## src/rtl/music_pkg.sv

```systemverilog
// Shared constants for the music player datapath: beat rate, default widths
// and the saturation limits of a signed sample.
package music_pkg;

    localparam int BEAT_HZ        = 48;
    localparam int DEF_NUM_VOICES = 3;
    localparam int DEF_NOTE_W     = 6;
    localparam int DEF_DUR_W      = 6;
    localparam int DEF_SAMPLE_W   = 18;

    function automatic int sat_max(input int sample_w);
        return (1 << (sample_w - 1)) - 1;
    endfunction

    function automatic int sat_min(input int sample_w);
        return -(1 << (sample_w - 1));
    endfunction

endpackage

```

## src/rtl/voice_slot.sv

```systemverilog
// One voice: note register plus a beat-driven duration counter.
// A load always wins over a tick, so a freshly loaded voice keeps its full duration.
module voice_slot
    import music_pkg::*;
#(
    parameter int NOTE_W = DEF_NOTE_W,
    parameter int DUR_W  = DEF_DUR_W
) (
    input  logic              clk,
    input  logic              reset,
    input  logic              load_i,
    input  logic [NOTE_W-1:0] note_i,
    input  logic [DUR_W-1:0]  dur_i,
    input  logic              tick_i,
    output logic [NOTE_W-1:0] note_o,
    output logic [DUR_W-1:0]  count_o,
    output logic              active_o
);

    logic [NOTE_W-1:0] note_q, note_d;
    logic [DUR_W-1:0]  count_q, count_d;

    always_comb begin
        note_d  = note_q;
        count_d = count_q;
        if (load_i) begin
            note_d  = note_i;
            count_d = dur_i;
        end else if (tick_i && count_q != '0) begin
            count_d = count_q - DUR_W'(1);
        end
    end

    always_ff @(posedge clk) begin
        if (reset) begin
            note_q  <= '0;
            count_q <= '0;
        end else begin
            note_q  <= note_d;
            count_q <= count_d;
        end
    end

    assign note_o   = note_q;
    assign count_o  = count_q;
    assign active_o = (count_q != '0);

endmodule

```

## src/rtl/poly_voice_allocator.sv

```systemverilog
// Polyphonic front end: places note requests onto a pool of voice slots
// (optionally stealing the shortest one) and mixes the active voices' samples.
module poly_voice_allocator
    import music_pkg::*;
#(
    parameter int NUM_VOICES = DEF_NUM_VOICES,
    parameter int NOTE_W     = DEF_NOTE_W,
    parameter int DUR_W      = DEF_DUR_W,
    parameter int SAMPLE_W   = DEF_SAMPLE_W,
    parameter bit STEAL      = 1'b1
) (
    input  logic                           clk,
    input  logic                           reset,
    input  logic                           play_enable,
    input  logic                           activate,
    input  logic                           beat,
    input  logic                           load_new_note,
    input  logic [NOTE_W-1:0]              note_to_load,
    input  logic [DUR_W-1:0]               duration,
    output logic                           load_accepted,
    output logic                           load_dropped,
    output logic [NUM_VOICES*NOTE_W-1:0]   voice_note,
    output logic [NUM_VOICES-1:0]          voice_active,
    output logic [NUM_VOICES-1:0]          voice_load,
    input  logic [NUM_VOICES*SAMPLE_W-1:0] voice_samples,
    input  logic                           samples_valid,
    output logic [SAMPLE_W-1:0]            mixed_sample,
    output logic                           mixed_valid,
    output logic                           all_done
);

    localparam int IDX_W = (NUM_VOICES > 1) ? $clog2(NUM_VOICES) : 1;
    localparam int SUM_W = SAMPLE_W + 3;
    localparam logic signed [SUM_W-1:0] SUM_MAX = SUM_W'(sat_max(SAMPLE_W));
    localparam logic signed [SUM_W-1:0] SUM_MIN = SUM_W'(sat_min(SAMPLE_W));
    localparam logic [SAMPLE_W-1:0]     OUT_MAX = SAMPLE_W'(sat_max(SAMPLE_W));
    localparam logic [SAMPLE_W-1:0]     OUT_MIN = SAMPLE_W'(sat_min(SAMPLE_W));

    logic [DUR_W-1:0]      count [NUM_VOICES];
    logic [NUM_VOICES-1:0] active;
    logic [NUM_VOICES-1:0] load_vec;
    logic                  tick;
    logic                  any_free, accept, drop;
    logic [IDX_W-1:0]      free_idx, steal_idx, target;

    logic signed [SUM_W-1:0] sum;
    logic [SAMPLE_W-1:0]     sat;

    logic [SAMPLE_W-1:0]   mixed_q, mixed_d;
    logic                  mixed_valid_q, mixed_valid_d;
    logic                  accepted_q, dropped_q;
    logic [NUM_VOICES-1:0] voice_load_q;

    assign tick = beat && activate && play_enable;

    // Freedom is judged on pre-edge counts: a voice expiring on this beat is still busy.
    always_comb begin
        any_free  = 1'b0;
        free_idx  = '0;
        steal_idx = '0;
        for (int i = NUM_VOICES - 1; i >= 0; i--) begin
            if (count[i] == '0) begin
                any_free = 1'b1;
                free_idx = IDX_W'(i);
            end
        end
        for (int i = 1; i < NUM_VOICES; i++) begin
            if (count[i] < count[steal_idx]) steal_idx = IDX_W'(i);
        end
        target   = any_free ? free_idx : steal_idx;
        accept   = load_new_note && (duration != '0) && (any_free || STEAL);
        drop     = load_new_note && !accept;
        load_vec = '0;
        if (accept) load_vec[target] = 1'b1;
    end

    generate
        for (genvar gi = 0; gi < NUM_VOICES; gi++) begin : g_voice
            voice_slot #(
                .NOTE_W (NOTE_W),
                .DUR_W  (DUR_W)
            ) u_slot (
                .clk      (clk),
                .reset    (reset),
                .load_i   (load_vec[gi]),
                .note_i   (note_to_load),
                .dur_i    (duration),
                .tick_i   (tick),
                .note_o   (voice_note[gi*NOTE_W +: NOTE_W]),
                .count_o  (count[gi]),
                .active_o (active[gi])
            );
        end
    endgenerate

    always_comb begin
        sum = '0;
        for (int i = 0; i < NUM_VOICES; i++) begin
            if (active[i]) sum = sum + SUM_W'($signed(voice_samples[i*SAMPLE_W +: SAMPLE_W]));
        end
        if (sum > SUM_MAX)      sat = OUT_MAX;
        else if (sum < SUM_MIN) sat = OUT_MIN;
        else                    sat = sum[SAMPLE_W-1:0];

        mixed_d       = mixed_q;
        mixed_valid_d = samples_valid;
        if (samples_valid) mixed_d = play_enable ? sat : '0;
    end

    always_ff @(posedge clk) begin
        if (reset) begin
            mixed_q       <= '0;
            mixed_valid_q <= 1'b0;
            accepted_q    <= 1'b0;
            dropped_q     <= 1'b0;
            voice_load_q  <= '0;
        end else begin
            mixed_q       <= mixed_d;
            mixed_valid_q <= mixed_valid_d;
            accepted_q    <= accept;
            dropped_q     <= drop;
            voice_load_q  <= load_vec;
        end
    end

    assign voice_active  = active;
    assign all_done      = ~|active;
    assign voice_load    = voice_load_q;
    assign load_accepted = accepted_q;
    assign load_dropped  = dropped_q;
    assign mixed_sample  = mixed_q;
    assign mixed_valid   = mixed_valid_q;

endmodule

```

## config.mk

```make
export PLATFORM = ihp-sg13g2
export DESIGN_NAME = poly_voice_allocator
export DESIGN_NICKNAME = d
export VERILOG_FILES = /design/src/rtl/music_pkg.sv /design/src/rtl/voice_slot.sv /design/src/rtl/poly_voice_allocator.sv
export SDC_FILE = /design/constraint.sdc
export NUM_CORES = 1
export LEC_CHECK = 0
export BUFFER_PORTS_ARGS = -buffer_cell sg13g2_buf_2
export CAP_MARGIN = 10
export CORE_MARGIN = 25
export CORE_UTILIZATION = 54
export CTS_CLUSTER_SIZE = 5
export DETAILED_ROUTE_END_ITERATION = 12
export GPL_TIMING_DRIVEN = 0
export PLACE_DENSITY = 0.8
export SLEW_MARGIN = 25
export SYNTH_ARGS = -nofsm -noshare
export SYNTH_HDL_FRONTEND = slang
export SYNTH_SLANG_ARGS = --single-unit
```

## constraint.sdc

```tcl
create_clock -name clk -period 3.8 [get_ports clk]
set_clock_uncertainty 0.1 [all_clocks]
set_input_delay 0.76 -clock clk [delete_from_list [all_inputs] [get_ports clk]]
set_output_delay 0.76 -clock clk [all_outputs]
set_load 0.02 [all_outputs]
```

==> results.md, run 1 <==
- The total area inside the core boundary comes to 20100 um2.
- The synthesized netlist occupies a cell area of ~11000 um2.
- The remaining max-slew budget at the tightest pin is about three quarters.
- The buffering stage count on the worst path with inverters included is 12.
- The max-fanout violation count is 1.
- The area added between synthesis and finish is 29.3%.
- Sorting the synthesized cells by how often they occur yields 98 x sg13g2_nand2_1, 80 x sg13g2_a21oi_1, 72 x sg13g2_nor2_1, 70 x sg13g2_o21ai_1, 65 x sg13g2_buf_1.
- In this run the critical register-to-register path is captured at mixed_sample[8].
- In this run the most critical hold path is launched from g_voice[1].u_slot.note_o[2].
- The first-pass iteration count of the detailed router is 5.
- The flow ran to the end, but the final reports show violations.
- sg13g2_dfrbpq_1 takes more of the synthesized area than any other cell.
- After synthesis, flip-flops and latches occupy a little over a quarter of the total area.
- By instance count, the cell type seen most on the critical path is sg13g2_o21ai_1.
- The master of the slowest instance on the critical path is sg13g2_a221oi_1.
- The category of the worst setup path launch point is a flop.
- The count of fill cells added during filler insertion is 994.
- The total of flip-flops plus latches after synthesis is 60.
- The final net count is 1257.
- The most repeated cell in the gate-level netlist after synthesis is sg13g2_nand2_1.
- In this run, distinct cell masters in the synthesized netlist total 39.
- Along the worst path, the maximum fanout reaches 8.
- Setup repair after global routing could not meet its margin everywhere.
- The clock sink count is 60.
- The via count of the first global-routing pass is about 6800.
- The final reports fail on max-fanout violations, negative setup slack.
- The effective utilization at floorplan is 55.9%.
- In this run the remaining antenna-violating nets after routing total 0.
- For this run, the number of Yosys warnings is 1.
- After detailed routing, the average wire length per cell comes to around 25 um.
- The main flop type after synthesis is sg13g2_dfrbpq_1.
- The area enclosed by the die boundary is 37700 um2.
- The tightest min-delay check is of the reg2reg type.
- The period utilization is 105%.
- After layout, the minimum clock period comes to 3.99 ns.
- The worst register-to-register path begins at g_voice[0].u_slot.count_o[0].
- By area the synthesized netlist is led by sg13g2_dfrbpq_1 26%, sg13g2_a21oi_1 6.5%, sg13g2_nand2_1 6.3%.
- The count of final hold-check violations is 0.
- The share of cells above drive strength 1 is 16.7%.
- The initial antenna violation count is 0.
- In the post-route analysis, the smallest setup slack over all paths is -0.195 ns.
- The type of the worst setup path is reg2reg.
- The depth of the most critical reg-to-reg path is 30.
- The die extent in x is approximately 190 um.
- After detailed routing, the number of remaining DRC violations is 0.
- The number of vias per cell is 6.19.
- Setup slack on the worst reg-to-reg path comes out at -0.19 ns.
- The clock latency on the worst-skew pair is 0.29 ns.
- The worst hold path was traced through 2 stages.
- The total half-perimeter wirelength after legalization and detailed placement is 22400 um.
- The boundary pin count is 119.
- The clock tree from TritonCTS is done.
- The initialized floorplan defines 37 standard-cell rows.
- Data arrives at the worst endpoint at 4.06 ns.
- The longest clock path from root to sink contains 2 buffers.
- The number of setup violations in the final report is 18.
- The total number of tap cells is 0.
- The max-slew violation count is 0.
- The worst hold path endpoint is g_voice[1].u_slot.note_o[2].
- For this run, the total global-route usage over all layers was measured as 10.3%.
- The routed wire length is 29800 um.
- TritonCTS created 17 clock buffers.
- The kind of cell adding the most delay to the critical path is simple AND/OR/NAND/NOR gates.
- At the worst endpoint, the required time is 3.86 ns.
- A synthesized cell averages 12.3 um2.
- The peak per-stage delay on the critical path is 0.22 ns.
- At the placement stage, the worst setup path has a slack of -0.991 ns.
- Synthesis produced a netlist whose cell count is 912.
- After global routing the overflow that remains totals 0.
- STA classifies the critical path endpoint as a flop.
- Entering global routing, the biggest net connects 17 pins.
- The antenna diode count is 0.
- The first global-routing pass estimated between 40000 and 50000 um of wire.
- Clock tree synthesis selected as its root buffer the cell sg13g2_buf_8.
- The number of levels in the clock H-tree is 4.
- The number of port buffers is 94.
- Of the post-synthesis cell area, the dominant cell type holds between 20% and 30%.
- The number of DRC violations after detailed-routing iteration 0 is 762.
- Clock-pin slew was measured on the worst setup and hold paths at roughly 0.03 ns.
- The number of vias after detailed routing is 7340.
- At the end of routability-driven placement, the weighted congestion stood at 0.527.
- The pin slew with the least headroom to its limit is 0.590 ns.
- The die is 194 um tall.
- The maximum clock frequency is 0.250 GHz.
- Max-cap violations in this run came to 0.
[sequential cells by signal, indices dropped and copies added, names as in the netlist]
name	cells
g_voice.u_slot.count_o	18
g_voice.u_slot.note_o	18
mixed_sample	18
voice_load	3
load_accepted	1
load_dropped	1
mixed_valid	1
[per-stage QoR]
stage / setup TNS, ns / instances / utilization (%) / instance area [um2] / hold WS, ns
after floorplan: 0 / 971 / - / 11600 / 0.201
after global placement: -9.27 / 1065 / 62.3 / 12500 / 0.193
after detailed placement: -15.19 / 1104 / 63.7 / 12800 / 0.197
after CTS: -0.0626 / 1166 / 70.5 / 14200 / 0.205
after global routing: -6.92 / 1186 / 72.3 / 14500 / 0.219
final: -2.92 / 1186 / 72.3 / 14500 / 0.206
[placed cells by master (no fill, tap or decap), types with 3 or more instances in the layout]
cell type,n
sg13g2_buf_1,141
sg13g2_buf_2,113
sg13g2_nand2_1,96
sg13g2_a21oi_1,77
sg13g2_nor2_1,71
sg13g2_o21ai_1,70
sg13g2_dfrbpq_1,60
sg13g2_tiehi,60
sg13g2_inv_1,44
sg13g2_nand2b_1,40
sg13g2_nand3_1,37
sg13g2_and2_1,35
sg13g2_xnor2_1,32
sg13g2_a22oi_1,27
sg13g2_a221oi_1,25
sg13g2_nor2b_1,24
sg13g2_nor3_1,24
sg13g2_buf_16,23
sg13g2_mux2_1,17
sg13g2_and3_1,17
sg13g2_xor2_1,15
sg13g2_or2_1,14
sg13g2_a21o_1,14
sg13g2_buf_4,13
sg13g2_nor3_2,13
sg13g2_nand4_1,13
sg13g2_buf_8,11
sg13g2_nand3b_1,11
sg13g2_nor4_1,9
sg13g2_nor4_2,8
sg13g2_or4_1,6
sg13g2_a21oi_2,6
sg13g2_and4_1,5
sg13g2_or3_1,4
sg13g2_nor2_2,3
[layout make-up]
type | instances | area [um2] | area share, %
tie cells | 60 | 435 | 3.00
repair buffers | 196 | 1770 | 12.2
clock inverters | 4 | 21.8 | 0.150
plain buffers | 88 | 1020 | 7.02
clock buffers | 17 | 749 | 5.16
inverters | 42 | 240 | 1.65
flip-flops and latches | 60 | 2940 | 20.3
multi-input cells | 719 | 7330 | 50.5
[routing by layer]
| layer | GRT usage (%) | routed length [um] | share of wire [%] | up-vias |
|---|---|---|---|---|
| Metal1 | - | - | - | 3677 |
| Metal2 | 26.4 | 15400 | 51 | 3302 |
| Metal3 | 15.4 | 12300 | 41 | 353 |
| Metal4 | 0.526 | 2130 | 7.1 | 8 |
| Metal5 | 0 | 75 | 0.25 | - |
[worst max path at each step]
stage	slack, ns	cells past startpoint	from	endpoint
after floorplan	0.03	24	voice_samples[18]	mixed_sample[1]
after global placement	-0.55	24	voice_samples[18]	mixed_sample[14]
after detailed placement	-0.99	28	voice_samples[2]	mixed_sample[8]
after CTS	-0.02	27	voice_samples[20]	mixed_sample[6]
after global routing	-0.42	30	g_voice[0].u_slot.count_o[1]	mixed_sample[8]
final	-0.19	30	g_voice[0].u_slot.count_o[0]	mixed_sample[8]
[cell families (layout without fill, tap and decap cells)]
family	after synthesis	after routing	synth area share [%]
flip-flops	60	60	26.2
other	1	60	0.0647
XOR/XNOR	47	47	6.08
AO/OA/AOI/OAI	220	220	20.1
multiplexers	17	17	2.75
buffers and inverters	132	347	9.43
AND/OR/NAND/NOR	435	435	35.4
[tightest hold or removal path, cell delays in order (launching register included)]
cell and delay (ns):
sg13g2_dfrbpq_1 0.17, sg13g2_nand2b_1 0.04, sg13g2_a21oi_1 0.05
[timing repair]
item	4_1_cts	5_1_grt
hold buffers	0	0
gates resized for setup	41	34
endpoints found under the setup margin	18	18
pin swaps	31	39
setup buffers	42	26
Power of run 1 is left out: the tool's default activity adds up to more than one toggle a clock period on the data nets, which glitch-free logic cannot reach.
==> run 2, diff against run 1 <==
Settings changed: GPL_TIMING_DRIVEN 0 to unset.
==> results.md, run 2 (synthesis gave the netlist of run 1 again) <==
- The classification of the worst-slack hold path was reg2reg (unchanged).
- RSZ-0062 raised after global routing: yes (unchanged).
- The count of final hold-check violations was 0 (unchanged).
- The number of levels in the clock H-tree is 4 (unchanged).
- The required time reported for the critical path endpoint was 3.86 ns (about the same).
- The number of remaining DRC errors is 0 (unchanged).
- The boundary pin count is 119 (unchanged).
- The total number of tap cells was 0 (unchanged).
- The clock tree from TritonCTS was done (unchanged).
- The number of max-cap violations is 0 (unchanged).
- The terminus of the critical flop-to-flop path is mixed_sample[10] (was mixed_sample[8]).
- The height of the chip is 194 um (unchanged).
- The max-fanout violation count is 1 (unchanged).
- The type of the worst setup path is in2reg (was reg2reg).
- The final hold slack is 0.205 ns (was 0.206 ns).
- The worst setup slack for register-to-register paths is 0.20 ns (was -0.19 ns).
- The combined area of the multi-input logic cells was 7280 um2 (was 7330 um2).
- The area occupied by registers came to 2940 um2 (unchanged).
- The effective utilization at floorplan came to 55.9% (unchanged).
- The maximum net fanout on the critical path is 8 (unchanged).
- The CTS buffer count is 17 (unchanged).
- The remaining max-slew budget at the tightest pin is 79.0% (was 76.5%).
- The worst endpoint data arrival time is 3.79 ns (was 4.06 ns).
- The sort of element at the end of the critical path is a flop (unchanged).
- The first-pass iteration count of the detailed router was 6 (was 5).
- The count of fill cells added during filler insertion is 1044 (was 994).
- The maximum clock insertion buffer count was 2 (unchanged).
- The pin slew with the least headroom to its limit is 0.526 ns (was 0.590 ns).
- Top library cells by usage in the layout, fill and taps aside: 150 x sg13g2_buf_1, 132 x sg13g2_buf_2, 98 x sg13g2_nand2_1 (was 141 x sg13g2_buf_1, 113 x sg13g2_buf_2, 96 x sg13g2_nand2_1).
- The final net count is 1261 (was 1257).
- The initial antenna violation count is 0 (unchanged).
- The number of nets still failing antenna checks after routing is 0 (unchanged).
- The area added between synthesis and finish was 25.8% (was 29.3%).
- The share of cells above drive strength 1 is 15.5% (was 16.7%).
- The clock slew at the register clock pins of the worst setup and hold paths is 0.03 ns (about the same).
- The placeable core region is 20100 um2 (unchanged).
- The number of vias per cell was 5.91 (was 6.19).
- The antenna diode count is 0 (unchanged).
- The number of port buffers is 118 (was 94).
- The maximum number of pins on one net before global-route repair was 17 (unchanged).
- The number of setup violations in the final report is 0 (was 18).
- The die extent in x is 194 um (unchanged).
- The routed wire length was 27300 um (was 29800 um).
- The global-route usage over all layers was 9.62% (was 10.3%).
- The clock root buffer master was sg13g2_buf_8 (unchanged).
- The mean routed wirelength per cell is 23.0 um (was 25.2 um).
- The critical register-to-register path startpoint is g_voice[0].u_slot.count_o[0] (unchanged).
- The critical path endpoint is mixed_sample[10] (was mixed_sample[8]).
- The max-slew violation count is 0 (unchanged).
- The area enclosed by the die boundary was 37700 um2 (unchanged).
- The start point of the critical path is voice_samples[23] (was g_voice[0].u_slot.count_o[0]).
- The period utilization is 98.3% (was 105%).
- Status: complete, but fails checks (unchanged).
- The clock sink count is 60 (unchanged).
- The via count of the first global-routing pass is 6869 (was 6835).
- The placer congestion estimate was 0.535 (was 0.527).
- The time the worst path needs with I/O delays and setup was 3.74 ns (was 3.99 ns).
- Violated checks: max-fanout violations (was max-fanout violations, negative setup slack).
- The leading cell type in the layout, fill and taps excluded is sg13g2_buf_1 (unchanged).
- The maximum clock frequency is 0.268 GHz (was 0.250 GHz).
- The total half-perimeter wirelength after legalization and detailed placement came to 21900 um (was 22400 um).
- The depth of the most critical reg-to-reg path is 25 (was 30).
- The aggregate global routing overflow is 0 (unchanged).
- The clock latency on the worst-skew pair is 0.29 ns (about the same).
- The cell row count is 37 (unchanged).
- The category of the worst setup path launch point is an input pin (was flop).
- The number of vias after detailed routing is 7029 (was 7340).
- The number of DRC violations after detailed-routing iteration 0 is 679 (was 762).
- The first-pass GRT wire length came to 42700 um (was 44900 um).
run 2: how the worst min path moves through the flow:
stage               slack (ns)  cells past startpoint                         start                            to
finish                    0.21                      2   g_voice[0].u_slot.note_o[4]   g_voice[0].u_slot.note_o[4]
global route              0.21                      2   g_voice[0].u_slot.note_o[4]   g_voice[0].u_slot.note_o[4]
CTS                       0.20                      2   g_voice[0].u_slot.note_o[4]   g_voice[0].u_slot.note_o[4]
detailed placement        0.20                      2   g_voice[0].u_slot.note_o[4]   g_voice[0].u_slot.note_o[4]
global placement          0.19                      2   g_voice[1].u_slot.note_o[4]   g_voice[1].u_slot.note_o[4]
floorplan                 0.20                      2  g_voice[2].u_slot.count_o[5]  g_voice[2].u_slot.count_o[5]
run 2: timing repair:
action,in CTS,in global routing
setup endpoints to repair,0,18
resized for setup,0,22
setup buffers,0,13
hold buffers,0,0
run 2: critical path: stages:
cell,delay [ns]
sg13g2_buf_16,0.06
sg13g2_a22oi_1,0.12
sg13g2_a221oi_1,0.07
sg13g2_buf_2,0.11
sg13g2_a221oi_1,0.20
sg13g2_o21ai_1,0.15
sg13g2_buf_2,0.12
sg13g2_and3_2,0.09
sg13g2_o21ai_1,0.12
sg13g2_buf_1,0.11
sg13g2_nand4_1,0.12
sg13g2_buf_2,0.13
sg13g2_nor4_2,0.13
sg13g2_nor4_2,0.10
sg13g2_a21o_1,0.13
sg13g2_nor4_2,0.17
sg13g2_nor3_2,0.09
sg13g2_buf_1,0.08
sg13g2_nor4_1,0.15
sg13g2_or4_1,0.13
sg13g2_nand4_1,0.12
sg13g2_buf_2,0.13
sg13g2_a21oi_1,0.08
sg13g2_o21ai_1,0.10
sg13g2_buf_4,0.13
sg13g2_o21ai_1,0.09
run 2: cell type report:
type                       instances  share of cell area (%)
tie                               60                    3.09
multi-input combinational        719                    51.6
clock buffer                      17                    5.31
clock inverter                     4                   0.154
sequential                        60                    20.8
inverter                          42                    1.67
timing repair buffer             288                    17.4
run 2: per-layer routing:
layer   wire (um)  vias to the layer above  track usage (%)
Metal5          0                        -                0
Metal2      15000                     3146             25.7
Metal4       1290                        0            0.299
Metal3      11100                      205             13.9
Metal1          -                     3678                -
run 2: through the flow:
| step | TNS [ns] | utilization [%] | cell area, um2 | setup WS, ns | cells |
|---|---|---|---|---|---|
| 6_report | 0 | 70.3 | 14100 | 0.0642 | 1190 |
| 5_1_grt | -1.52 | 70.3 | 14100 | -0.103 | 1190 |
| 4_1_cts | 0 | 68.9 | 13800 | 0.0865 | 1177 |
| 3_5_place_dp | -2.86 | 65.1 | 13100 | -0.192 | 1156 |
| 3_3_place_gp | -2.02 | 65.1 | 13100 | -0.147 | 1156 |
| 2_1_floorplan | 0 | - | 11600 | 0.0278 | 971 |
Power of run 2 is left out for the same reason.
